Note: the PDK is modified. The flow below ran on IHP SG13G2 with a modified .lib file, in which the cells' delays, pin capacitances and power were randomly rescaled. The results are therefore not those of the original IHP SG13G2. The other PDK files (.lef, .gds, wire RC) are unchanged.

$ cat config.mk
export PLATFORM = ihp-sg13g2
export DESIGN_NAME = wb_buffered_unit
export DESIGN_NICKNAME = d
export VERILOG_FILES = /design/src/rtl/wb_buffered_unit_pkg.sv /design/src/rtl/wb_buffered_unit_fifo.sv /design/src/rtl/wb_buffered_unit.sv
export SDC_FILE = /design/constraint.sdc
export NUM_CORES = 1
export LEC_CHECK = 0
export BUFFER_PORTS_ARGS = -buffer_cell sg13g2_buf_2
export CAP_MARGIN = 0
export CORE_MARGIN = 20
export CORE_UTILIZATION = 42
export CTS_CLUSTER_DIAMETER = 80
export CTS_CLUSTER_SIZE = 8
export DETAILED_ROUTE_END_ITERATION = 10
export GPL_TIMING_DRIVEN = 0
export LIB_FILES = /design/modified/sg13g2_stdcell_typ_1p20V_25C.lib
export PLACE_DENSITY = 0.71
export SKIP_LAST_GASP = 1
export SLEW_MARGIN = 20
export SYNTH_ARGS = -nofsm -noshare
export SYNTH_HDL_FRONTEND = slang
export SYNTH_SLANG_ARGS = --single-unit
$ cat constraint.sdc
create_clock -name clk -period 2.3 [get_ports clk]
set_clock_uncertainty 0.1 [all_clocks]
set_input_delay 0 -clock clk [delete_from_list [all_inputs] [get_ports clk]]
set_output_delay 0 -clock clk [all_outputs]
set_load 0.05 [all_outputs]
$ cat src/rtl/wb_buffered_unit_pkg.sv
// Shared definitions for the write-back stage: datapath widths, ISA opcodes,
// register-file write-mode encodings and the opcode-to-write decoder.
package wb_buffered_unit_pkg;

   localparam int WIDTH        = 32;
   localparam int REG_ADDR_LEN = 5;

   localparam logic [5:0] OP_R_TYPE = 6'h00;
   localparam logic [5:0] OP_JAL    = 6'h03;
   localparam logic [5:0] OP_BEQ    = 6'h04;
   localparam logic [5:0] OP_I_TYPE = 6'h08;
   localparam logic [5:0] OP_JALR   = 6'h09;
   localparam logic [5:0] OP_LH     = 6'h21;
   localparam logic [5:0] OP_LW     = 6'h23;
   localparam logic [5:0] OP_SW     = 6'h2B;
   localparam logic [5:0] OP_LD     = 6'h37;
   localparam logic [5:0] OP_HALT   = 6'h3F;

   localparam logic [1:0] WMODE_WORD = 2'd0;
   localparam logic [1:0] WMODE_HALF = 2'd1;
   localparam logic [1:0] WMODE_BYTE = 2'd2;

   typedef struct packed {
      logic       en;
      logic [1:0] mode;
   } wb_dec_t;

   // Which opcodes write the register file, and at what width.
   function automatic wb_dec_t wb_decode(input logic [5:0] op);
      wb_dec_t d;
      d.en   = 1'b0;
      d.mode = WMODE_WORD;
      case (op)
         OP_LW, OP_R_TYPE, OP_I_TYPE, OP_JAL, OP_JALR: begin
            d.en   = 1'b1;
            d.mode = WMODE_WORD;
         end
         OP_LH, OP_LD: begin
            d.en   = 1'b1;
            d.mode = WMODE_HALF;
         end
         default: begin
            d.en   = 1'b0;
            d.mode = WMODE_WORD;
         end
      endcase
      return d;
   endfunction

endpackage

$ cat src/rtl/wb_buffered_unit_fifo.sv
// wb_write_fifo: DEPTH-entry register-write queue with wrap-bit pointers.
// Optional youngest-match forwarding search under `WB_FWD_EN.
module wb_write_fifo
   import wb_buffered_unit_pkg::*;
#(
   parameter int AW    = 5,
   parameter int DW    = 32,
   parameter int DEPTH = 4
) (
   input  logic          clk,
   input  logic          rst_n,
   input  logic          i_push,
   input  logic [AW-1:0] i_addr,
   input  logic [DW-1:0] i_data,
   input  logic [1:0]    i_mode,
   input  logic          i_pop,
   output logic          o_full,
   output logic          o_empty,
   output logic [AW-1:0] o_addr,
   output logic [DW-1:0] o_data,
   output logic [1:0]    o_mode
`ifdef WB_FWD_EN
   ,
   input  logic [AW-1:0] i_fwd_addr,
   output logic          o_fwd_hit,
   output logic [DW-1:0] o_fwd_data
`endif
);

   localparam int PW = $clog2(DEPTH);

   logic [PW:0]   r_wptr;
   logic [PW:0]   r_rptr;
   logic [AW-1:0] r_addr [DEPTH];
   logic [DW-1:0] r_data [DEPTH];
   logic [1:0]    r_mode [DEPTH];
   logic [AW-1:0] r_last_addr;
   logic [DW-1:0] r_last_data;
   logic [1:0]    r_last_mode;

   logic          w_push;
   logic          w_pop;
   logic [PW-1:0] w_widx;
   logic [PW-1:0] w_ridx;

   assign w_widx  = r_wptr[PW-1:0];
   assign w_ridx  = r_rptr[PW-1:0];
   assign o_empty = (r_wptr == r_rptr);
   assign o_full  = (r_wptr[PW] != r_rptr[PW]) && (w_widx == w_ridx);
   assign w_push  = i_push & ~o_full;
   assign w_pop   = i_pop & ~o_empty;

   // Head entry while occupied; otherwise the last entry that left.
   assign o_addr = o_empty ? r_last_addr : r_addr[w_ridx];
   assign o_data = o_empty ? r_last_data : r_data[w_ridx];
   assign o_mode = o_empty ? r_last_mode : r_mode[w_ridx];

   // Pointer advance; the wrap bit separates full from empty.
   always_ff @(posedge clk or negedge rst_n) begin
      if (!rst_n) begin
         r_wptr <= '0;
         r_rptr <= '0;
      end else begin
         if (w_push) r_wptr <= r_wptr + 1'b1;
         if (w_pop)  r_rptr <= r_rptr + 1'b1;
      end
   end

   // Entry storage; contents are only meaningful between the pointers.
   always_ff @(posedge clk) begin
      if (w_push) begin
         r_addr[w_widx] <= i_addr;
         r_data[w_widx] <= i_data;
         r_mode[w_widx] <= i_mode;
      end
   end

   // Remember the popped entry so outputs hold it once the queue empties.
   always_ff @(posedge clk or negedge rst_n) begin
      if (!rst_n) begin
         r_last_addr <= '0;
         r_last_data <= '0;
         r_last_mode <= WMODE_WORD;
      end else if (w_pop) begin
         r_last_addr <= r_addr[w_ridx];
         r_last_data <= r_data[w_ridx];
         r_last_mode <= r_mode[w_ridx];
      end
   end

`ifdef WB_FWD_EN
   logic [PW:0]   w_count;
   logic [PW-1:0] w_fidx;

   assign w_count = r_wptr - r_rptr;

   // Walk oldest to youngest so the last match found is the youngest.
   always_comb begin
      o_fwd_hit  = 1'b0;
      o_fwd_data = '0;
      w_fidx     = '0;
      for (int i = 0; i < DEPTH; i++) begin
         w_fidx = w_ridx + PW'(i);
         if (((PW+1)'(i) < w_count) && (i_fwd_addr != '0) &&
             (r_addr[w_fidx] == i_fwd_addr)) begin
            o_fwd_hit  = 1'b1;
            o_fwd_data = r_data[w_fidx];
         end
      end
   end
`endif

endmodule

$ cat src/rtl/wb_buffered_unit.sv
// wb_buffered_unit: write-back stage with buffered register-file writes and Halt.
// Define WB_FWD_EN to add the fwd_addr/fwd_hit/fwd_data lookup port.
module wb_buffered_unit
   import wb_buffered_unit_pkg::*;
#(
   parameter int WIDTH        = wb_buffered_unit_pkg::WIDTH,
   parameter int REG_ADDR_LEN = wb_buffered_unit_pkg::REG_ADDR_LEN,
   parameter int DEPTH        = 4,
   parameter int COUNT_W      = 16
) (
   input  logic                    clk,
   input  logic                    rst_n,
   input  logic                    in_valid,
   output logic                    in_ready,
   input  logic [WIDTH-1:0]        IR_in,
   input  logic [WIDTH-3:0]        PC_in,
   input  logic [WIDTH-1:0]        Z_in,
   output logic [REG_ADDR_LEN-1:0] Addr,
   output logic [WIDTH-1:0]        Data,
   output logic [1:0]              w_mode,
   output logic                    wr_en,
   input  logic                    rf_ready,
   output logic                    Halt,
   output logic [COUNT_W-1:0]      retire_cnt
`ifdef WB_FWD_EN
   ,
   input  logic [REG_ADDR_LEN-1:0] fwd_addr,
   output logic                    fwd_hit,
   output logic [WIDTH-1:0]        fwd_data
`endif
);

   typedef enum logic [1:0] {
      RUN    = 2'd0,
      DRAIN  = 2'd1,
      HALTED = 2'd2
   } state_t;

   state_t                  r_state;
   logic                    r_halt;
   logic [COUNT_W-1:0]      r_retire;

   logic                    w_transfer;
   logic                    w_push;
   logic                    w_full;
   logic                    w_empty;
   logic [5:0]              w_op;
   logic [REG_ADDR_LEN-1:0] w_rd;
   wb_dec_t                 w_dec;
   logic                    w_unused;

   assign w_op       = IR_in[31:26];
   assign w_rd       = IR_in[21 +: REG_ADDR_LEN];
   assign w_dec      = wb_decode(w_op);
   assign in_ready   = (r_state == RUN) & ~w_full;
   assign w_transfer = in_valid & in_ready;
   assign w_push     = w_transfer & w_dec.en & (w_rd != '0);
   assign wr_en      = ~w_empty;
   assign Halt       = r_halt;
   assign retire_cnt = r_retire;
   assign w_unused   = ^{PC_in, IR_in[20:0]};

   wb_write_fifo #(
      .AW    (REG_ADDR_LEN),
      .DW    (WIDTH),
      .DEPTH (DEPTH)
   ) u_fifo (
      .clk        (clk),
      .rst_n      (rst_n),
      .i_push     (w_push),
      .i_addr     (w_rd),
      .i_data     (Z_in),
      .i_mode     (w_dec.mode),
      .i_pop      (rf_ready),
      .o_full     (w_full),
      .o_empty    (w_empty),
      .o_addr     (Addr),
      .o_data     (Data),
      .o_mode     (w_mode)
`ifdef WB_FWD_EN
      ,
      .i_fwd_addr (fwd_addr),
      .o_fwd_hit  (fwd_hit),
      .o_fwd_data (fwd_data)
`endif
   );

   // Halt sequencing: stop accepting on HALT, halt once older writes drain.
   always_ff @(posedge clk or negedge rst_n) begin
      if (!rst_n) begin
         r_state <= RUN;
         r_halt  <= 1'b0;
      end else begin
         case (r_state)
            RUN: begin
               if (w_transfer && (w_op == OP_HALT)) r_state <= DRAIN;
            end
            DRAIN: begin
               if (w_empty) begin
                  r_state <= HALTED;
                  r_halt  <= 1'b1;
               end
            end
            default: begin
               r_state <= HALTED;
               r_halt  <= 1'b1;
            end
         endcase
      end
   end

   // Count every accepted instruction, writing or not.
   always_ff @(posedge clk or negedge rst_n) begin
      if (!rst_n) r_retire <= '0;
      else if (w_transfer) r_retire <= r_retire + 1'b1;
   end

endmodule

$ cat ihp-sg13g2_excerpts/config.mk
# Some lines of ihp-sg13g2/config.mk
# The design's config.mk overrides what is set with ?=.
export DONT_USE_CELLS += \
sg13g2_lgcp_1 \
sg13g2_sighold \
sg13g2_slgcp_1 \
sg13g2_dfrbp_2
export MIN_ROUTING_LAYER    ?= Metal2
export MAX_ROUTING_LAYER    ?= Metal5
$ cat ihp-sg13g2_excerpts/tech.lef
# Some lines of ihp-sg13g2/lef/sg13g2_tech.lef
LAYER Metal2
  TYPE ROUTING ;
  DIRECTION VERTICAL ;
  PITCH 0.48 ;
  WIDTH 0.20 ;
END Metal2
LAYER Metal3
  TYPE ROUTING ;
  DIRECTION HORIZONTAL ;
  PITCH 0.42 ;
  WIDTH 0.20 ;
END Metal3
LAYER Metal4
  TYPE ROUTING ;
  DIRECTION VERTICAL ;
  PITCH 0.48 ;
  WIDTH 0.20 ;
END Metal4
LAYER Metal5
  TYPE ROUTING ;
  DIRECTION HORIZONTAL ;
  PITCH 0.42 ;
  WIDTH 0.20 ;
END Metal5
# Some lines of ihp-sg13g2/lef/sg13g2_stdcell.lef
SITE CoreSite
  CLASS CORE ;
  SIZE 0.48 BY 3.78 ;
END CoreSite
$ cat ihp-sg13g2_excerpts/setRC.tcl
# Some lines of ihp-sg13g2/setRC.tcl
# kohm/um and pF/um, for estimates until the routed wires are extracted.
set_layer_rc -layer Metal2 -resistance 2.53519E-03 -capacitance 1.69121E-04
set_layer_rc -layer Metal3 -resistance 1.54329E-03 -capacitance 1.82832E-04
set_layer_rc -layer Metal4 -resistance 6.31424E-04 -capacitance 1.66454E-04
set_layer_rc -layer Metal5 -resistance 6.84051E-04 -capacitance 8.57431E-05
set_wire_rc -signal -resistance 2.07259E-03 -capacitance 1.73072E-04
set_wire_rc -clock -resistance 2.48603E-03 -capacitance 1.44812E-04
$ cat ihp-sg13g2_excerpts/modified/cells.lib
/* modified .lib: these are not the original PDK's values */
/* Excerpt of the modified library that the flow read. It holds, for a selection of cell families,
   the type with the most total area after synthesis of run 1. It also covers part of the worst
   setup path after synthesis of run 1. Some of that path's arcs have their delay table, with only
   the index points near the path's slews and loads. Where several tables fit an arc's edges, the
   slowest sets its delay; tables that set no delay on this path are left out. The other tables are
   samples, cut to their first index points. Everything else is left out. */
/* /design/modified/sg13g2_stdcell_typ_1p20V_25C.lib (modified) */
library (sg13g2_stdcell_typ_1p20V_25C) {
  delay_model : table_lookup;
  capacitive_load_unit (1,pf);
  leakage_power_unit : "1pW";
  time_unit : "1ns";
  voltage_unit : "1V";
  input_threshold_pct_fall : 50;
  input_threshold_pct_rise : 50;
  nom_voltage : 1.2;
  output_threshold_pct_fall : 50;
  output_threshold_pct_rise : 50;
  slew_lower_threshold_pct_fall : 20;
  slew_lower_threshold_pct_rise : 20;
  slew_upper_threshold_pct_fall : 80;
  slew_upper_threshold_pct_rise : 80;
  power_lut_template (POWER_7x7ds1) {
    variable_1 : input_transition_time;
    variable_2 : total_output_net_capacitance;
  }
  lu_table_template (TIMING_DELAY_7x7ds1) {
    variable_1 : input_net_transition;
    variable_2 : total_output_net_capacitance;
  }
  power_lut_template (passive_POWER_7x1ds1) {
    variable_1 : input_transition_time;
  }
  cell (sg13g2_a221oi_1) {
    area : 14.5152;
    cell_leakage_power : 78.928;
    pin (Y) {
      direction : "output";
      function : "!((A1*A2)+(B1*B2)+C1)";
      timing () {
        related_pin : "A1";
        timing_sense : negative_unate;
        timing_type : combinational;
        cell_rise (TIMING_DELAY_7x7ds1) {
          index_1 ("0.0186, 0.0966");
          index_2 ("0.001, 0.0234, 0.039");
          values ( \
            "0.146302, 0.42107, 0.609542", \
            "0.185138, 0.462786, 0.651727" \
          );
        }
      }
    }
    pin (A1) {
      direction : "input";
      capacitance : 0.00418284;
      rise_capacitance : 0.00414716;
      fall_capacitance : 0.00421851;
    }
    pin (A2) {
      direction : "input";
      capacitance : 0.00423348;
      rise_capacitance : 0.00430157;
      fall_capacitance : 0.00416541;
    }
    pin (B1) {
      direction : "input";
      capacitance : 0.00412359;
      rise_capacitance : 0.00411186;
      fall_capacitance : 0.00413532;
    }
    pin (B2) {
      direction : "input";
      capacitance : 0.00425903;
      rise_capacitance : 0.0043502;
      fall_capacitance : 0.00416788;
    }
    pin (C1) {
      direction : "input";
      capacitance : 0.00402682;
      rise_capacitance : 0.00413605;
      fall_capacitance : 0.00391759;
    }
  }
  cell (sg13g2_and4_1) {
    area : 14.5152;
    cell_leakage_power : 75.9545;
    pin (X) {
      direction : "output";
      function : "(A*B*C*D)";
      timing () {
        related_pin : "A";
        timing_sense : positive_unate;
        timing_type : combinational;
        cell_rise (TIMING_DELAY_7x7ds1) {
          index_1 ("0.0186, 0.0966, 0.174");
          index_2 ("0.001, 0.0234");
          values ( \
            "0.0989912, 0.171086", \
            "0.125158, 0.197849", \
            "0.14653, 0.220019" \
          );
        }
      }
    }
    pin (A) {
      direction : "input";
      capacitance : 0.00286742;
      rise_capacitance : 0.00285124;
      fall_capacitance : 0.0028836;
    }
    pin (B) {
      direction : "input";
      capacitance : 0.00301991;
      rise_capacitance : 0.00306161;
      fall_capacitance : 0.00297819;
    }
    pin (C) {
      direction : "input";
      capacitance : 0.00301434;
      rise_capacitance : 0.00306731;
      fall_capacitance : 0.00296137;
    }
    pin (D) {
      direction : "input";
      capacitance : 0.00302397;
      rise_capacitance : 0.00308837;
      fall_capacitance : 0.00295956;
    }
  }
  cell (sg13g2_buf_16) {
    area : 45.36;
    pin (X) {
      direction : "output";
      function : "A";
      timing () {
        related_pin : "A";
        timing_sense : positive_unate;
        timing_type : combinational;
        cell_rise (TIMING_DELAY_7x7ds1) {
          index_1 ("0.0186, 0.0966");
          index_2 ("0.001, 0.3744");
          values ( \
            "0.0660441, 0.153332", \
            "0.11046, 0.199156" \
          );
        }
      }
    }
    pin (A) {
      direction : "input";
      capacitance : 0.0187549;
      rise_capacitance : 0.0190694;
      fall_capacitance : 0.0184404;
    }
  }
  cell (sg13g2_buf_8) {
    area : 23.5872;
    cell_leakage_power : 678.836;
    pin (X) {
      direction : "output";
      function : "A";
    }
    pin (A) {
      direction : "input";
      capacitance : 0.00942236;
      rise_capacitance : 0.00957974;
      fall_capacitance : 0.00926499;
    }
  }
  cell (sg13g2_dfrbpq_1) {
    area : 48.9888;
    cell_leakage_power : 270.573;
    pin (Q) {
      direction : "output";
      function : "IQ";
      timing () {
        related_pin : "CLK";
        timing_sense : non_unate;
        timing_type : rising_edge;
        cell_rise (TIMING_DELAY_7x7ds1) {
          index_1 ("0.0186, 0.0966, 0.174");
          index_2 ("0.001, 0.0234");
          values ( \
            "0.17038, 0.241496", \
            "0.211332, 0.283075", \
            "0.239312, 0.310923" \
          );
        }
      }
    }
    pin (CLK) {
      direction : "input";
      capacitance : 0.00268659;
      rise_capacitance : 0.00288027;
      fall_capacitance : 0.00246063;
      internal_power () {
        rise_power (passive_POWER_7x1ds1) {
          index_1 ("0.0186, 0.0966, 0.174");
          values ( \
            "0.0102735, 0.00991427, 0.00993882" \
          );
        }
      }
    }
    pin (D) {
      direction : "input";
      capacitance : 0.00137703;
      rise_capacitance : 0.00136724;
      fall_capacitance : 0.00138683;
    }
    pin (RESET_B) {
      direction : "input";
      capacitance : 0.00493406;
      rise_capacitance : 0.00494369;
      fall_capacitance : 0.00492603;
    }
    ff (IQ,IQN) {
      clear : "RESET_B'";
      clocked_on : "CLK";
      next_state : "D";
    }
  }
  cell (sg13g2_inv_1) {
    area : 5.4432;
    cell_leakage_power : 32.7617;
    pin (Y) {
      direction : "output";
      function : "!(A)";
      timing () {
        related_pin : "A";
        timing_sense : negative_unate;
        timing_type : combinational;
        cell_rise (TIMING_DELAY_7x7ds1) {
          index_1 ("0.0186, 0.0966, 0.174");
          index_2 ("0.001, 0.0234");
          values ( \
            "0.0195365, 0.0806521", \
            "0.0378417, 0.12101", \
            "0.0469863, 0.152978" \
          );
        }
      }
    }
    pin (A) {
      direction : "input";
      capacitance : 0.00392841;
      rise_capacitance : 0.0039993;
      fall_capacitance : 0.00385752;
    }
  }
  cell (sg13g2_mux2_1) {
    area : 18.144;
    cell_leakage_power : 123.169;
    pin (X) {
      direction : "output";
      function : "(!S*A0)+(S*A1)";
      timing () {
        related_pin : "S";
        timing_sense : negative_unate;
        timing_type : combinational;
        when : "(A0 * !A1)";
        cell_fall (TIMING_DELAY_7x7ds1) {
          index_1 ("0.0186, 0.0966");
          index_2 ("0.001, 0.0234, 0.039");
          values ( \
            "0.210683, 0.31112, 0.366033", \
            "0.261428, 0.361755, 0.416854" \
          );
        }
      }
      internal_power () {
        related_pin : "S";
        rise_power (POWER_7x7ds1) {
          index_1 ("0.0186, 0.0966, 0.174");
          index_2 ("0.001, 0.0234");
          values ( \
            "0.0116183, 0.0121054", \
            "0.0115014, 0.0119638", \
            "0.0114614, 0.0118333" \
          );
        }
      }
    }
    pin (A0) {
      direction : "input";
      capacitance : 0.00280836;
      rise_capacitance : 0.00285124;
      fall_capacitance : 0.00276546;
    }
    pin (A1) {
      direction : "input";
      capacitance : 0.00291346;
      rise_capacitance : 0.00295617;
      fall_capacitance : 0.00287074;
    }
    pin (S) {
      direction : "input";
      capacitance : 0.00510081;
      rise_capacitance : 0.00514756;
      fall_capacitance : 0.00505407;
    }
  }
  cell (sg13g2_nand3_1) {
    area : 9.072;
    pin (Y) {
      direction : "output";
      function : "!(A*B*C)";
      timing () {
        related_pin : "B";
        timing_sense : negative_unate;
        timing_type : combinational;
        cell_fall (TIMING_DELAY_7x7ds1) {
          index_1 ("0.0186, 0.0966");
          index_2 ("0.001, 0.0234, 0.039");
          values ( \
            "0.0794391, 0.281078, 0.41965", \
            "0.118158, 0.332367, 0.471637" \
          );
        }
      }
    }
    pin (A) {
      direction : "input";
      capacitance : 0.00331174;
      rise_capacitance : 0.0033531;
      fall_capacitance : 0.00327037;
    }
    pin (B) {
      direction : "input";
      capacitance : 0.00346091;
      rise_capacitance : 0.00358215;
      fall_capacitance : 0.00333968;
    }
    pin (C) {
      direction : "input";
      capacitance : 0.00342605;
      rise_capacitance : 0.00356529;
      fall_capacitance : 0.0032868;
    }
  }
  cell (sg13g2_nand3b_1) {
    area : 12.7008;
    pin (Y) {
      direction : "output";
      function : "!(!A_N*B*C)";
      timing () {
        related_pin : "A_N";
        timing_sense : positive_unate;
        timing_type : combinational;
        cell_rise (TIMING_DELAY_7x7ds1) {
          index_1 ("0.0186, 0.0966, 0.174");
          index_2 ("0.001, 0.0234");
          values ( \
            "0.0818128, 0.178055", \
            "0.131637, 0.228822", \
            "0.163279, 0.261122" \
          );
        }
      }
    }
    pin (A_N) {
      direction : "input";
      capacitance : 0.00255594;
      rise_capacitance : 0.0025904;
      fall_capacitance : 0.00252148;
    }
    pin (B) {
      direction : "input";
      capacitance : 0.00341905;
      rise_capacitance : 0.00354061;
      fall_capacitance : 0.00329749;
    }
    pin (C) {
      direction : "input";
      capacitance : 0.00343832;
      rise_capacitance : 0.00357782;
      fall_capacitance : 0.00329881;
    }
  }
  cell (sg13g2_nand4_1) {
    area : 10.8864;
    cell_leakage_power : 64.1003;
    pin (Y) {
      direction : "output";
      function : "!(A*B*C*D)";
    }
    pin (A) {
      direction : "input";
      capacitance : 0.00330168;
      rise_capacitance : 0.00333784;
      fall_capacitance : 0.00326552;
    }
    pin (B) {
      direction : "input";
      capacitance : 0.00346189;
      rise_capacitance : 0.00357303;
      fall_capacitance : 0.00335074;
    }
    pin (C) {
      direction : "input";
      capacitance : 0.00348343;
      rise_capacitance : 0.00360918;
      fall_capacitance : 0.00335768;
    }
    pin (D) {
      direction : "input";
      capacitance : 0.00344924;
      rise_capacitance : 0.00358946;
      fall_capacitance : 0.00330903;
    }
  }
  cell (sg13g2_nor2_1) {
    area : 7.2576;
    cell_leakage_power : 74.6312;
    pin (Y) {
      direction : "output";
      function : "!(A+B)";
    }
    pin (A) {
      direction : "input";
      capacitance : 0.00301027;
      rise_capacitance : 0.00298206;
      fall_capacitance : 0.00303849;
    }
    pin (B) {
      direction : "input";
      capacitance : 0.00288987;
      rise_capacitance : 0.00296284;
      fall_capacitance : 0.00281689;
    }
  }
  cell (sg13g2_nor4_2) {
    area : 21.7728;
    pin (Y) {
      direction : "output";
      function : "!(A+B+C+D)";
      timing () {
        related_pin : "D";
        timing_sense : negative_unate;
        timing_type : combinational;
        cell_rise (TIMING_DELAY_7x7ds1) {
          index_1 ("0.174, 0.3294");
          index_2 ("0.001, 0.0468, 0.078");
          values ( \
            "0.135733, 0.510687, 0.751505", \
            "0.168232, 0.585507, 0.827756" \
          );
        }
      }
    }
    pin (A) {
      direction : "input";
      capacitance : 0.00570129;
      rise_capacitance : 0.00563543;
      fall_capacitance : 0.00576715;
    }
    pin (B) {
      direction : "input";
      capacitance : 0.00565999;
      rise_capacitance : 0.00564281;
      fall_capacitance : 0.00567715;
    }
    pin (C) {
      direction : "input";
      capacitance : 0.00561534;
      rise_capacitance : 0.00564315;
      fall_capacitance : 0.00558753;
    }
    pin (D) {
      direction : "input";
      capacitance : 0.00547863;
      rise_capacitance : 0.00566149;
      fall_capacitance : 0.00529577;
    }
  }
  cell (sg13g2_o21ai_1) {
    area : 9.072;
    cell_leakage_power : 63.32;
    pin (Y) {
      direction : "output";
      function : "!((A1+A2)*B1)";
      timing () {
        related_pin : "A1";
        timing_sense : negative_unate;
        timing_type : combinational;
        cell_rise (TIMING_DELAY_7x7ds1) {
          index_1 ("0.0186, 0.0966, 0.174");
          index_2 ("0.001, 0.0234, 0.039");
          values ( \
            "0.0969202, 0.324259, 0.479927", \
            "0.138255, 0.371246, 0.527324", \
            "0.165132, 0.411459, 0.568109" \
          );
        }
      }
    }
    pin (A1) {
      direction : "input";
      capacitance : 0.00354013;
      rise_capacitance : 0.00363739;
      fall_capacitance : 0.00344287;
    }
    pin (A2) {
      direction : "input";
      capacitance : 0.00350763;
      rise_capacitance : 0.00370392;
      fall_capacitance : 0.00331134;
    }
    pin (B1) {
      direction : "input";
      capacitance : 0.00337011;
      rise_capacitance : 0.0034646;
      fall_capacitance : 0.00327562;
    }
  }
  cell (sg13g2_or4_1) {
    area : 14.5152;
    cell_leakage_power : 64.5367;
    pin (X) {
      direction : "output";
      function : "(A+B+C+D)";
      timing () {
        related_pin : "A";
        timing_sense : positive_unate;
        timing_type : combinational;
        cell_rise (TIMING_DELAY_7x7ds1) {
          index_1 ("0.0186, 0.0966");
          index_2 ("0.001, 0.0234");
          values ( \
            "0.099974, 0.203043", \
            "0.163732, 0.266575" \
          );
        }
      }
    }
    pin (A) {
      direction : "input";
      capacitance : 0.0034936;
      rise_capacitance : 0.00351138;
      fall_capacitance : 0.00347582;
    }
    pin (B) {
      direction : "input";
      capacitance : 0.00337115;
      rise_capacitance : 0.00341854;
      fall_capacitance : 0.00332378;
    }
    pin (C) {
      direction : "input";
      capacitance : 0.00332693;
      rise_capacitance : 0.00339575;
      fall_capacitance : 0.00325812;
    }
    pin (D) {
      direction : "input";
      capacitance : 0.00321609;
      rise_capacitance : 0.00335687;
      fall_capacitance : 0.00307531;
    }
  }
  cell (sg13g2_tiehi) {
    area : 7.2576;
    cell_leakage_power : 42.9689;
    pin (L_HI) {
      direction : "output";
      function : "1";
    }
  }
  cell (sg13g2_xnor2_1) {
    area : 14.5152;
    cell_leakage_power : 120.756;
    pin (Y) {
      direction : "output";
      function : "!(A^B)";
      timing () {
        related_pin : "A";
        timing_sense : positive_unate;
        timing_type : combinational;
        when : "B";
        cell_rise (TIMING_DELAY_7x7ds1) {
          index_1 ("0.0186, 0.0966");
          index_2 ("0.001, 0.0234");
          values ( \
            "0.0780295, 0.150766", \
            "0.111184, 0.184974" \
          );
        }
      }
      internal_power () {
        related_pin : "B";
        rise_power (POWER_7x7ds1) {
          index_1 ("0.0186, 0.0966, 0.174");
          index_2 ("0.001, 0.0234");
          values ( \
            "0.010182, 0.0101396", \
            "0.00975036, 0.00995215", \
            "0.0097575, 0.00997" \
          );
        }
      }
    }
    pin (A) {
      direction : "input";
      capacitance : 0.00758942;
      rise_capacitance : 0.00763422;
      fall_capacitance : 0.00754461;
    }
    pin (B) {
      direction : "input";
      capacitance : 0.00686922;
      rise_capacitance : 0.00689797;
      fall_capacitance : 0.00684046;
    }
  }
}
(results with the modified .lib)
### Word level (Yosys, flattened, before mapping)

Memories as Yosys holds them, arrays and structs flattened.
Index checks and enable logic that the tools add are counted.

| word-level totals | value |
|---|---|
| bits in registers | 64 |
| memory bits (writable) | 156 |
| output and inout bits | 58 |
| logic and storage cells | 56 |
| memories kept | 3 |

| operators by class | value |
|---|---|
| add/subtract/negate cells | 3 |
| eq/ne operators | 13 |
| muxes and demuxes | 11 |
| bitwise operators | 9 |
| reduce and logical (&&, ||, !) cells | 9 |

Memory list:

| name | words | width | read ports | clocked after Yosys merged registers in | write ports | RTL line | text |
|---|---|---|---|---|---|---|---|
| u_fifo.r_data | 4 | 32 | 1 | 0 | 1 | wb_buffered_unit_fifo.sv:35 | `logic [DW-1:0] r_data [DEPTH];` |
| u_fifo.r_addr | 4 | 5 | 1 | 0 | 1 | wb_buffered_unit_fifo.sv:34 | `logic [AW-1:0] r_addr [DEPTH];` |
| u_fifo.r_mode | 4 | 2 | 1 | 0 | 1 | wb_buffered_unit_fifo.sv:36 | `logic [1:0] r_mode [DEPTH];` |

Operators by type and width:

| cell | number |
|---|---|
| $mux 32 | 1 |
| $eq 6x6->1 const B | 4 |
| $add 16x1->16 const B | 1 |
| $eq 6x4->1 const B | 2 |
| $add 3x1->3 const B | 2 |
| $and 1x1->1 | 6 |
| $eq 6x2->1 const B | 1 |
| $logic_not 6->1 | 1 |
| $mux 2 | 3 |
| $pmux 3 s2 | 1 |
| $mux 5 | 1 |
| $reduce_bool 5->1 | 1 |
| $reduce_or 5->1 | 1 |
| $ne 2x1->1 const B | 2 |
| $pmux 2 s2 | 1 |
| $reduce_and 2->1 | 2 |
| $eq 3x3->1 | 1 |
| $mux 1 | 3 |
| $not 1->1 | 3 |
| $eq 2x1->1 const B | 1 |
| $eq 2x2->1 | 1 |
| $logic_and 1x1->1 | 2 |
| $logic_not 2->1 | 1 |
| $pmux 1 s2 | 1 |
| other kinds (2) | 2 |

### Depth between registers and ports, before layout

Gate-level depths: netlist of run 1.

| depth | value |
|---|---|
| word-level depth | 10 |
| depth in mapped cells | 11 |
| mapped depth without buffers | 5 |

### Hierarchy

Synthesis of run 1 repeated with hierarchy kept, for this count alone.

| second synthesis, totals | value |
|---|---|
| cells, all modules | 623 |
| area, all modules | 18180.3 um2 |

By module, submodules not included:

| module | instances | cells each | area each (um2) |
|---|---|---|---|
| wb_write_fifo | 1 | 539 | 16556.4 |
| wb_buffered_unit | 1 | 84 | 1623.9 |

### Least setup slack after synthesis of run 1

Ideal clock, no wire load.

| path | value |
|---|---|
| path kind | flip-flop to flip-flop |
| from | reg u_fifo.r_wptr[2] |
| to | mem u_fifo.r_addr[0][0] |
| setup time | 139 ps |
| arrival time | 1657 ps |
| data required time | 2061 ps |
| path slack | 404 ps |
| stages on the path, launching flop included | 9 |
| path through | dfrbpq_1 > xnor2_1 > nand3b_1 > buf_2 > nand3_1 > nor4_2 > buf_8 > buf_16 > mux2_1 |

| between the ends | value |
|---|---|
| longest elaborated chain between the ends | 10 |

RTL lines:

| element | RTL line | text |
|---|---|---|
| start, declared | wb_buffered_unit_fifo.sv:32 | `logic [PW:0] r_wptr;` |
| start signal, assigned | wb_buffered_unit_fifo.sv:64 | `if (w_push) r_wptr <= r_wptr + 1'b1;` |
| $ne 1x1->1 (*) | wb_buffered_unit_fifo.sv:49 | `assign o_full = (r_wptr[PW] != r_rptr[PW]) && (w_widx == w_ridx);` |
| $logic_and 1x1->1 (*) | wb_buffered_unit_fifo.sv:49 |  |
| $not 1->1 (*) | wb_buffered_unit_fifo.sv:50, wb_buffered_unit.sv:55 |  |
| $and 1x1->1 | wb_buffered_unit.sv:55 | `assign in_ready = (r_state == RUN) & ~w_full;` |
| $and 1x1->1 | wb_buffered_unit.sv:56 | `assign w_transfer = in_valid & in_ready;` |
| $and 1x1->1 (2 in a row) | wb_buffered_unit.sv:57 | `assign w_push = w_transfer & w_dec.en & (w_rd != '0);` |
| $and 1x1->1 (*) | wb_buffered_unit_fifo.sv:50 | `assign w_push = i_push & ~o_full;` |
| $mux 1 (*) | wb_buffered_unit_fifo.sv:71 | `if (w_push) begin` |
| $mux 1 (not written as such) (*) | wb_buffered_unit_fifo.sv:72 | `r_addr[w_widx] <= i_addr;` |
| end, declared | wb_buffered_unit_fifo.sv:34 |  |

Every way passes the cells marked *; elsewhere a longest branch is shown, timed or not.

### Worst setup path after layout of run 1

| path | value |
|---|---|
| from | in IR_in[31] |
| to | mem u_fifo.r_data[0][11] |

| between the ends | value |
|---|---|
| longest elaborated chain between the ends | 8 |

RTL lines:

| element | RTL line | text |
|---|---|---|
| start, declared | wb_buffered_unit.sv:15 | `input logic [WIDTH-1:0] IR_in,` |
| $eq 6x6->1, or another cell as far along | wb_buffered_unit_pkg.sv:33 | `case (op)` |
| $reduce_or 5->1 / $reduce_or 2->1 (equally long branches) | wb_buffered_unit_pkg.sv:33 |  |
| $pmux 3 s2 (*) | wb_buffered_unit_pkg.sv:33 |  |
| $and 1x1->1 (*) (2 in a row) | wb_buffered_unit.sv:57 |  |
| $and 1x1->1 (*) | wb_buffered_unit_fifo.sv:50 |  |
| $mux 1 (*) | wb_buffered_unit_fifo.sv:71 |  |
| $mux 1 (not written as such) (*) | wb_buffered_unit_fifo.sv:73 | `r_data[w_widx] <= i_data;` |
| end, declared | wb_buffered_unit_fifo.sv:35 |  |

Marks and branches as above.

### The excerpt's cells in the synthesized netlist of run 1

Cells by type:

| cell | number | area (um2) |
|---|---|---|
| dfrbpq_1 | 215 | 10532.6 |
| mux2_1 | 228 | 4136.8 |
| xnor2_1 | 23 | 333.8 |
| buf_8 | 7 | 165.1 |
| buf_16 | 2 | 90.7 |
| nand4_1 | 8 | 87.1 |
| nand3_1 | 9 | 81.6 |
| and4_1 | 4 | 58.1 |
| nor2_1 | 8 | 58.1 |
| inv_1 | 5 | 27.2 |
| nor4_2 | 1 | 21.8 |
| o21ai_1 | 2 | 18.1 |
| a221oi_1 | 1 | 14.5 |
| or4_1 | 1 | 14.5 |
| nand3b_1 | 1 | 12.7 |
| tiehi | 1 | 7.3 |
| types not in the excerpt (17) | 105 | 2081.1 |
| all cells | 621 | 17741.2 |

### Cell delays on the worst setup path before layout of run 1

Ideal clock, no wire load.

| launch | value |
|---|---|
| path kind | flip-flop to flip-flop |
| launch clock arrival | 0.0000 ns |

Arcs:

| cell | timing arc | edges | slew at the input (ns) | load (pF) | cell delay (ns) |
|---|---|---|---|---|---|
| dfrbpq_1 | CLK->Q | rise->rise | 0.0000 | 0.0153 | 0.2058 |
| xnor2_1 | A->Y | rise->rise | 0.0784 | 0.0059 | 0.1197 |
| nand3b_1 | A_N->Y | rise->rise | 0.0929 | 0.0029 | 0.1376 |
| buf_2 | A->X | rise->rise | 0.0626 | 0.0234 | 0.1318 |
| nand3_1 | B->Y | rise->fall | 0.0704 | 0.0178 | 0.2621 |
| nor4_2 | D->Y | fall->rise | 0.2634 | 0.0138 | 0.2662 |
| buf_8 | A->X | rise->rise | 0.2632 | 0.0793 | 0.2026 |
| buf_16 | A->X | rise->rise | 0.0717 | 0.0515 | 0.1082 |
| mux2_1 | S->X | rise->fall | 0.0342 | 0.0014 | 0.2226 |

| at the end point | value |
|---|---|
| arrival time | 1.6568 ns |
| data required time | 2.0612 ns |
| path slack | 0.4043 ns |

(results with the modified .lib)
==> impl_metrics.ini, run 1 <==
[route]
vias = 5746
routed_wl_mm = 33.0
drc = 0
firstDrtPassIters = 4
drt_iter0_drc = 218
detail_route.wl_per_cell_um = 32.9
drtAntennaViolNets = 0
vias_per_cell = 5.72

[floorplanning]
rows = 53
initial_core_util_pct = 43.2
pin_count = 156
die_y_um = 246
core-area_mm2 = 0.0411
die_area_mm2 = 0.0603
taps = 0
die_w_um = 246

[cells_and_area]
nFillCells = 2068
layout-drive-gt1-share_pct = 19.5
num-nets-final = 1102
finalCoreUtilization_pct = 54.9
area_growth_pct = 27.2
n_antenna_cell = 0

[setup_path]
startpoint_type = input port
worstPathArrival_ns = 2.31
crit_end = u_fifo.r_data[0][11]
rr_worst_depth = 8
rr_startpoint = u_fifo.r_rptr[0]
crit_required_ns = 2.44
startpoint = IR_in[31]
cp-end-kind = register
crit_type = in2reg
crit_fanout = 8
reg2reg_slack_ns = 0.16
worstReg2RegEnd = u_fifo.r_last_data[24]

[job]
drv_cap = 0

[clock_network]
tritoncts = done
clk_latency_ns = 0.38
cts_buffers = 33
path_clk_slew_ns = 0.03
cts_buffer_depth = 3
clkSinkCount = 215
root_buffer = buf_8
htree_levels = 2

[grt]
grt_max_degree = 9
grt.overflow.total = 0
track_usage_pct = 7.25
antenna_found_initial = 0
grt_pass1_wl_mm = 49.6
grt_pass1_vias = 6449

[synthesis]
yosysTopAreaCellShare_pct = 59.4
yosys-top-cells-area = dfrbpq_1, mux2_1, mux4_1, xnor2_1, buf_8
yosysTopAreaCell = dfrbpq_1
synth_most_common_cell = mux2_1
synthCells = 621
ys_warn_count = 1
synth.distinct_cells = 33
synth_ff_type = dfrbpq_1
ys_seq_area_share_pct = 59.4
synthesis.area_mm2 = 0.0177
syn_avg_cell_area_um2 = 28.6
ys_seq_elements = 215
synthTopCellsByCount = mux2_1, dfrbpq_1, mux4_1

[sta]
slew_headroom_pct = 82.5
worstMarginPinSlew_ns = 0.438
setup-tns-final_ns = 0
hold_viol_final = 0
max_freq_mhz = 462
report.final.slew_viol_count = 0
drv_fanout = 0
fin_hold_ws_ns = 0.0810
rsz0062_at_grt = false
finalSetupViolCount = 0
worst_slack_ns = 0.133
fin_crit_sh_pct = 94.2
period_needed_ns = 2.17

[power]
totalPowerFinal_mw = 16.2
power_per_cell_area_mw_per_mm2 = 719
p_leak_nw = 976
vdd_ir_drop_max_mv = 10.6

[placement]
gp_congestion = 0.527
dp_hpwl_mm = 24.7
numPortBuffers = 103
post-place-ws_ns = -0.852

[min_path]
hp-class = in2reg
holdPathStages = 5

[run_status]
outcome = completed
[kinds of logic after synthesis]
kind of cell	share of synthesized area, %
multiplexers	31.5
flip-flops	59.4
AND/OR/NAND/NOR	3.24
buffers and inverters	3.42
XOR/XNOR	2.05
AO/OA/AOI/OAI	0.368
other	0.0818
[state kept, by name, summed over array words and instances (netlist names)]
| signal | count |
|---|---|
| Halt | 1 |
| r_state | 2 |
| retire_cnt | 16 |
| u_fifo.r_addr | 20 |
| u_fifo.r_data | 128 |
| u_fifo.r_last_addr | 5 |
| u_fifo.r_last_data | 32 |
| u_fifo.r_last_mode | 1 |
| u_fifo.r_mode | 4 |
| u_fifo.r_rptr | 3 |
| u_fifo.r_wptr | 3 |
[cell usage in the layout (no fill, tap or decap), types with 9 or more instances in the layout]
cell,netlist,routed
buf_1,19,40
buf_16,2,32
buf_2,6,120
buf_4,9,17
buf_8,7,22
dfrbpq_1,215,215
dlygate4sd3_1,0,42
mux2_1,228,228
mux4_1,38,38
nand3_1,9,9
tiehi,1,152
xnor2_1,23,23
[per-stage QoR]
| stage | cell area, um^2 | cells |
|---|---|---|
| 6_report | 22600 | 1004 |
| 4_1_cts | 22400 | 999 |
| 3_5_place_dp | 20100 | 917 |
| 3_3_place_gp | 19800 | 875 |
| 5_1_grt | 22600 | 1004 |
| 2_1_floorplan | 18800 | 772 |
[worst max-delay path: stages]
cell           delay, ns
dlygate4sd3_1       0.46
buf_2               0.13
or4_1               0.30
a22oi_1             0.17
o21ai_1             0.22
nor4_2              0.22
buf_1               0.14
buf_4               0.13
buf_2               0.22
mux2_1              0.32
[cell type report]
type	instances	area, um^2	share of cell area (%)
plain buffers	40	568	2.52
tie cells	153	1110	4.92
clock inverters	2	18.1	0.0804
clock buffers	33	1390	6.15
repair buffers	200	2330	10.3
flip-flops and latches	215	10500	46.7
multi-input cells	356	6590	29.2
inverters	5	27.2	0.121
[per-layer routing]
layer   global-route usage (%)  up-vias  wire [um]
Metal5                       0        -          0
Metal4                  0.0647        0        278
Metal3                    11.7       30      14900
Metal2                    17.8     2595      17800
Metal1                       -     3121          -
[where the power goes]
part           switching [mW]  total, mW  internal (mW)
Combinational            2.81       6.18           3.37
Sequential              0.513       7.18           6.67
Clock                    1.09       2.86           1.77
Total                    4.41       16.2           11.8
[how the worst min path moves through the flow]
stage / endpoint / slack (ns) / from
2_1_floorplan: Halt / 0.006 / rst_n
3_3_place_gp: r_state[0] / 0.17 / IR_in[26]
3_5_place_dp: u_fifo.r_rptr[1] / 0.18 / rf_ready
4_1_cts: u_fifo.r_mode[2][0] / 0.06 / IR_in[29]
5_1_grt: u_fifo.r_rptr[0] / 0.10 / rst_n
6_report: u_fifo.r_mode[2][0] / 0.08 / IR_in[29]
[what timing repair did]
action	in CTS	in global routing
endpoints found under the setup margin	179	149
resized for setup	53	11
pin swaps	3	9
setup buffers	7	6
hold buffers	42	0
hold endpoints to repair	161	0
No activity file was read; power rests on OpenSTA's default activity.
==> run 2: changes to the inputs <==
==> constraint.sdc (replaced) <==
create_clock -name clk -period 2.3 [get_ports clk]
set_clock_uncertainty 0.1 [all_clocks]
set_input_delay 0.575 -clock clk [delete_from_list [all_inputs] [get_ports clk]]
set_output_delay 0.575 -clock clk [all_outputs]
set_load 0.05 [all_outputs]
(results with the modified .lib)
==> run 2 against run 1 <==
Flip-flop and latch count stayed put. Fmax is 13% lower. Highest routed layer unchanged. The run now ends with setup timing unresolved. Largest power group is now combinational logic. Count of clock-buffer cells in the layout stayed put.
==> impl_metrics.ini, run 2 (same netlist as run 1, synthesis figures left out) <==
[clock_network]
clkSinkCount = 215
cts_hold_buf = 0
path_clk_slew_ns = 0.03
htree_levels = 2
root_buffer = buf_8
cts_buffer_depth = 3
tritoncts = done
cts_buffers = 33
clk_latency_ns = 0.38

[run_status]
violations = setup timing
outcome = finished with violations

[sta]
fin_hold_ws_ns = 0.211
slew_headroom_pct = 85.6
setup-tns-final_ns = -6.69
max_freq_mhz = 400
report.final.slew_viol_count = 0
drv_fanout = 0
rsz0062_at_grt = true
worst_slack_ns = -0.199
fin_crit_sh_pct = 109
worstMarginPinSlew_ns = 0.360
finalSetupViolCount = 46
period_needed_ns = 2.50
hold_viol_final = 0

[cells_and_area]
final_common_cell = mux2_1
n_antenna_cell = 0
area_growth_pct = 32.5
finalCoreUtilization_pct = 57.3
num-nets-final = 1094
layout-drive-gt1-share_pct = 22.7
final_cell_mix = mux2_1, dfrbpq_1, tiehi
top_regs = u_fifo.r_data (128), u_fifo.r_last_data (32), u_fifo.r_addr (20)
largest_register = u_fifo.r_data
largest_reg_flops = 128

[setup_path]
crit_fanout = 8
cp-end-kind = output port
crit_type = reg2out
worstPathArrival_ns = 1.82
startpoint_type = register
crit_required_ns = 1.62

[placement]
dp_hpwl_mm = 24.7
gp_congestion = 0.527
numPortBuffers = 103
post-place-ws_ns = -1.13

[power]
p_leak_nw = 968
vdd_ir_drop_max_mv = 19.5
power_per_cell_area_mw_per_mm2 = 759
totalPowerFinal_mw = 17.8

[floorplanning]
die_w_um = 246
taps = 0
pin_count = 156
rows = 53
core-area_mm2 = 0.0411
initial_core_util_pct = 43.2
die_area_mm2 = 0.0603
die_y_um = 246

[route]
drc = 0
routed_wl_mm = 33.8
drt_iter0_drc = 208
drtAntennaViolNets = 0
detail_route.wl_per_cell_um = 33.9
firstDrtPassIters = 4
vias = 5746
vias_per_cell = 5.77

[min_path]
hp-class = reg2reg

[grt]
grt_max_degree = 9
grt_pass1_vias = 6361
antenna_found_initial = 0
grt_pass1_wl_mm = 49.8
track_usage_pct = 7.33
grt.overflow.total = 0

[job]
drv_cap = 0
[run 2: changes by cell type in the layout (fill, tap and decap cells not counted), moves of 10 or more]
cell | before | now
mux2_1 | 228 | 218
buf_16 | 32 | 48
dlygate4sd3_1 | 42 | 0
buf_8 | 22 | 76
mux2_2 | 0 | 10
buf_2 | 120 | 72
buf_1 | 40 | 57
[run 2: worst paths after layout]
check	startpoint	end	slack [ns]	depth (start not counted)
worst min register to register	retire_cnt[15]	retire_cnt[15]	0.21	1
worst min-delay path	retire_cnt[15]	retire_cnt[15]	0.21	1
max in group asynchronous	rst_n	u_fifo.r_last_data[3]	0.89	4
min in group asynchronous	rst_n	u_fifo.r_rptr[0]	0.67	2
worst max-delay path	u_fifo.r_wptr[0]	Data[5]	-0.20	8
worst max register to register	u_fifo.r_rptr[1]	u_fifo.r_data[1][19]	-0.02	14
[run 2: timing repair]
item / in CTS / in global routing
setup buffers: 21 / 27
pin swaps: 6 / 9
setup endpoints to repair: 182 / 169
gates cloned: 0 / 0
gates resized for setup: 186 / 43
[run 2: cell type report]
cell class                      instances  area (um^2)
Buffer                                 39          749
Clock buffer                           33         1390
Clock inverter                          2         18.1
Fill cell                            1985        17500
Inverter                                5         27.2
Multi-Input combinational cell        356         6610
Sequential cell                       215        10500
Tie cell                              153         1110
Timing Repair Buffer                  193         3070
[run 2: power breakdown]
| part | internal [mW] | total [mW] | switching (mW) |
|---|---|---|---|
| Clock | 1.77 | 2.86 | 1.09 |
| Sequential | 6.67 | 7.19 | 0.520 |
| Combinational | 4.70 | 7.80 | 3.10 |
| Total | 13.1 | 17.8 | 4.71 |
[run 2: layer usage]
layer | wire length (um) | part of all wire (%) | GRT usage [%] | vias to the layer above
Metal1 | - | - | - | 3101
Metal5 | 0 | 0 | 0 | -
Metal2 | 18500 | 55 | 18.3 | 2590
Metal3 | 14900 | 44 | 11.8 | 55
Metal4 | 402 | 1.2 | 0 | 0
[run 2: worst max-delay path, cell delays in order, from the launching register on]
cell	delay [ns]
dfrbpq_1	0.21
buf_8	0.10
xnor2_1	0.13
nand3_1	0.21
buf_2	0.18
buf_8	0.12
buf_16	0.10
mux2_1	0.25
buf_8	0.14
[run 2: through the flow]
step | instances | area (um^2)
after global routing | 996 | 23500
after CTS | 971 | 22900
final | 996 | 23500
after global placement | 875 | 19800
after detailed placement | 917 | 20100
after floorplan | 772 | 18800
==> run 3: changes to the inputs <==
--- a/config.mk
+++ b/config.mk
@@ -9,6 +9,7 @@
 export CAP_MARGIN = 0
 export CORE_MARGIN = 20
 export CORE_UTILIZATION = 42
+export CTS_BUF_LIST = sg13g2_buf_8
 export CTS_CLUSTER_DIAMETER = 80
 export CTS_CLUSTER_SIZE = 8
 export DETAILED_ROUTE_END_ITERATION = 10
(results with the modified .lib)
==> run 3 against run 2 <==
The flow still finishes with violations (setup timing). Power is 5.6% lower. Sequential share of layout area increased by 0.87 points. Fmax up 3.5%. Via count rose by 1.4%. Combinational power is 0.8% lower. Register-to-register slack got worse by 0.05 ns.
==> impl_metrics.ini, run 3 (same netlist as run 1, synthesis figures left out) <==
[route]
detail_route.wl_per_cell_um = 33.2
vias_per_cell = 5.72
drtAntennaViolNets = 0
drt_iter0_drc = 229
firstDrtPassIters = 4
vias = 5826
drc = 0
routed_wl_mm = 33.8

[power]
p_leak_nw = 971
power_per_cell_area_mw_per_mm2 = 730
vdd_ir_drop_max_mv = 18.3

[cells_and_area]
area_growth_pct = 30.1
num-nets-final = 1116
final_common_cell = mux2_1
layout-drive-gt1-share_pct = 23.1
largest_register = u_fifo.r_data
final_cells = 1018
n_antenna_cell = 0
finalCoreUtilization_pct = 56.2
top_regs = u_fifo.r_data (128), u_fifo.r_last_data (32), u_fifo.r_addr (20)
largest_reg_flops = 128
final_cell_mix = mux2_1, dfrbpq_1, tiehi
nFillCells = 2024

[clock_network]
tritoncts = done
cts_buffer_depth = 3
htree_levels = 2
cts_hold_buf = 0
root_buffer = buf_8
clkSinkCount = 215
clk_latency_ns = 0.34
path_clk_slew_ns = 0.04
cts_buffers = 33

[grt]
grt_max_degree = 9
track_usage_pct = 7.28
grt_pass1_wl_mm = 49.5
grt_pass1_vias = 6346
grt.overflow.total = 0
antenna_found_initial = 0

[sta]
drv_fanout = 0
worst_slack_ns = -0.114
worstMarginPinSlew_ns = 0.354
fin_crit_sh_pct = 105
slew_headroom_pct = 85.9
report.final.slew_viol_count = 0
hold_viol_final = 0
rsz0062_at_grt = true
period_needed_ns = 2.41
setup-tns-final_ns = -3.36
finalSetupViolCount = 39
fin_hold_ws_ns = 0.212
max_freq_mhz = 414

[setup_path]
crit_top_cell = buf_8
reg2reg_slack_ns = -0.07
crit_family = buffers and inverters
critPathMaxStageDelay_ns = 0.26
cp_slowest_cell = mux2_1
critPathBufInv = 5
crit_required_ns = 1.62
crit_chain = buf_8 -> xnor2_1 -> nand3_1 -> buf_2 -> buf_8 -> buf_16 -> mux2_1 -> buf_8
cp-end-kind = output port
worstPathArrival_ns = 1.74
crit_type = reg2out
rr_worst_depth = 17
startpoint_type = register
crit_fanout = 8
crit_cells = 8

[placement]
gp_congestion = 0.527
post-place-ws_ns = -1.13
dp_cells = 917
numPortBuffers = 103
dp_hpwl_mm = 24.7

[job]
drv_cap = 0

[floorplanning]
die_area_mm2 = 0.0603
core-area_mm2 = 0.0411
die_w_um = 246
taps = 0
initial_core_util_pct = 43.2
die_y_um = 246
rows = 53
pin_count = 156

[run_status]
violations = setup timing
outcome = finished with violations

[min_path]
holdPathStages = 1
hp-class = reg2reg
==> run 3: changes by cell type in the layout (fill, tap and decap cells not counted), sizes merged <==
cell,delta
buf,+22
==> run 3: final cells by class <==
cell class	count	area, um^2	share of cell area [%]
clock inverter	2	18.1	0.0786
buffer	35	715	3.10
tie	153	1110	4.81
multi-input combinational	356	6620	28.7
clock buffer	33	778	3.37
sequential	215	10500	45.7
timing repair buffer	219	3270	14.2
inverter	5	27.2	0.118
==> run 3: final timing paths <==
path,startpoint,endpoint
setup / recovery,u_fifo.r_wptr[0],Data[22]
hold / removal,retire_cnt[15],retire_cnt[15]
setup reg to reg,u_fifo.r_rptr[0],u_fifo.r_last_data[27]
hold reg to reg,retire_cnt[15],retire_cnt[15]
max in group asynchronous,rst_n,retire_cnt[6]
min in group asynchronous,rst_n,u_fifo.r_rptr[1]
==> run 3: report_power, final <==
part,switching (mW),internal (mW),total (mW)
logic,3.09,4.65,7.74
registers,0.536,6.67,7.20
clock network,0.928,0.975,1.90
==> run 3: routing by layer <==
metal   track usage [%]  vias up  wire (um)
Metal5                0        -          2
Metal4                0        2        173
Metal3             11.9       43      15000
Metal2             17.8     2630      18600
Metal1                -     3151          -
==> run 3: per-stage QoR <==
stage / power [mW] / instance area, um^2
finish: 16.8 / 23100
global route: 17.5 / 23100
CTS: 16.7 / 22300
detailed placement: 13.4 / 20100
global placement: 13.2 / 19800
floorplan: 11.9 / 18800
==> run 3: repair_timing <==
| item | CTS | global route |
|---|---|---|
| endpoints found under the setup margin | 182 | 173 |
| resized for setup | 185 | 52 |
| gates cloned | 0 | 0 |
| endpoints found under the hold margin | 0 | 0 |
| pin swaps | 8 | 14 |
| setup buffers | 31 | 46 |
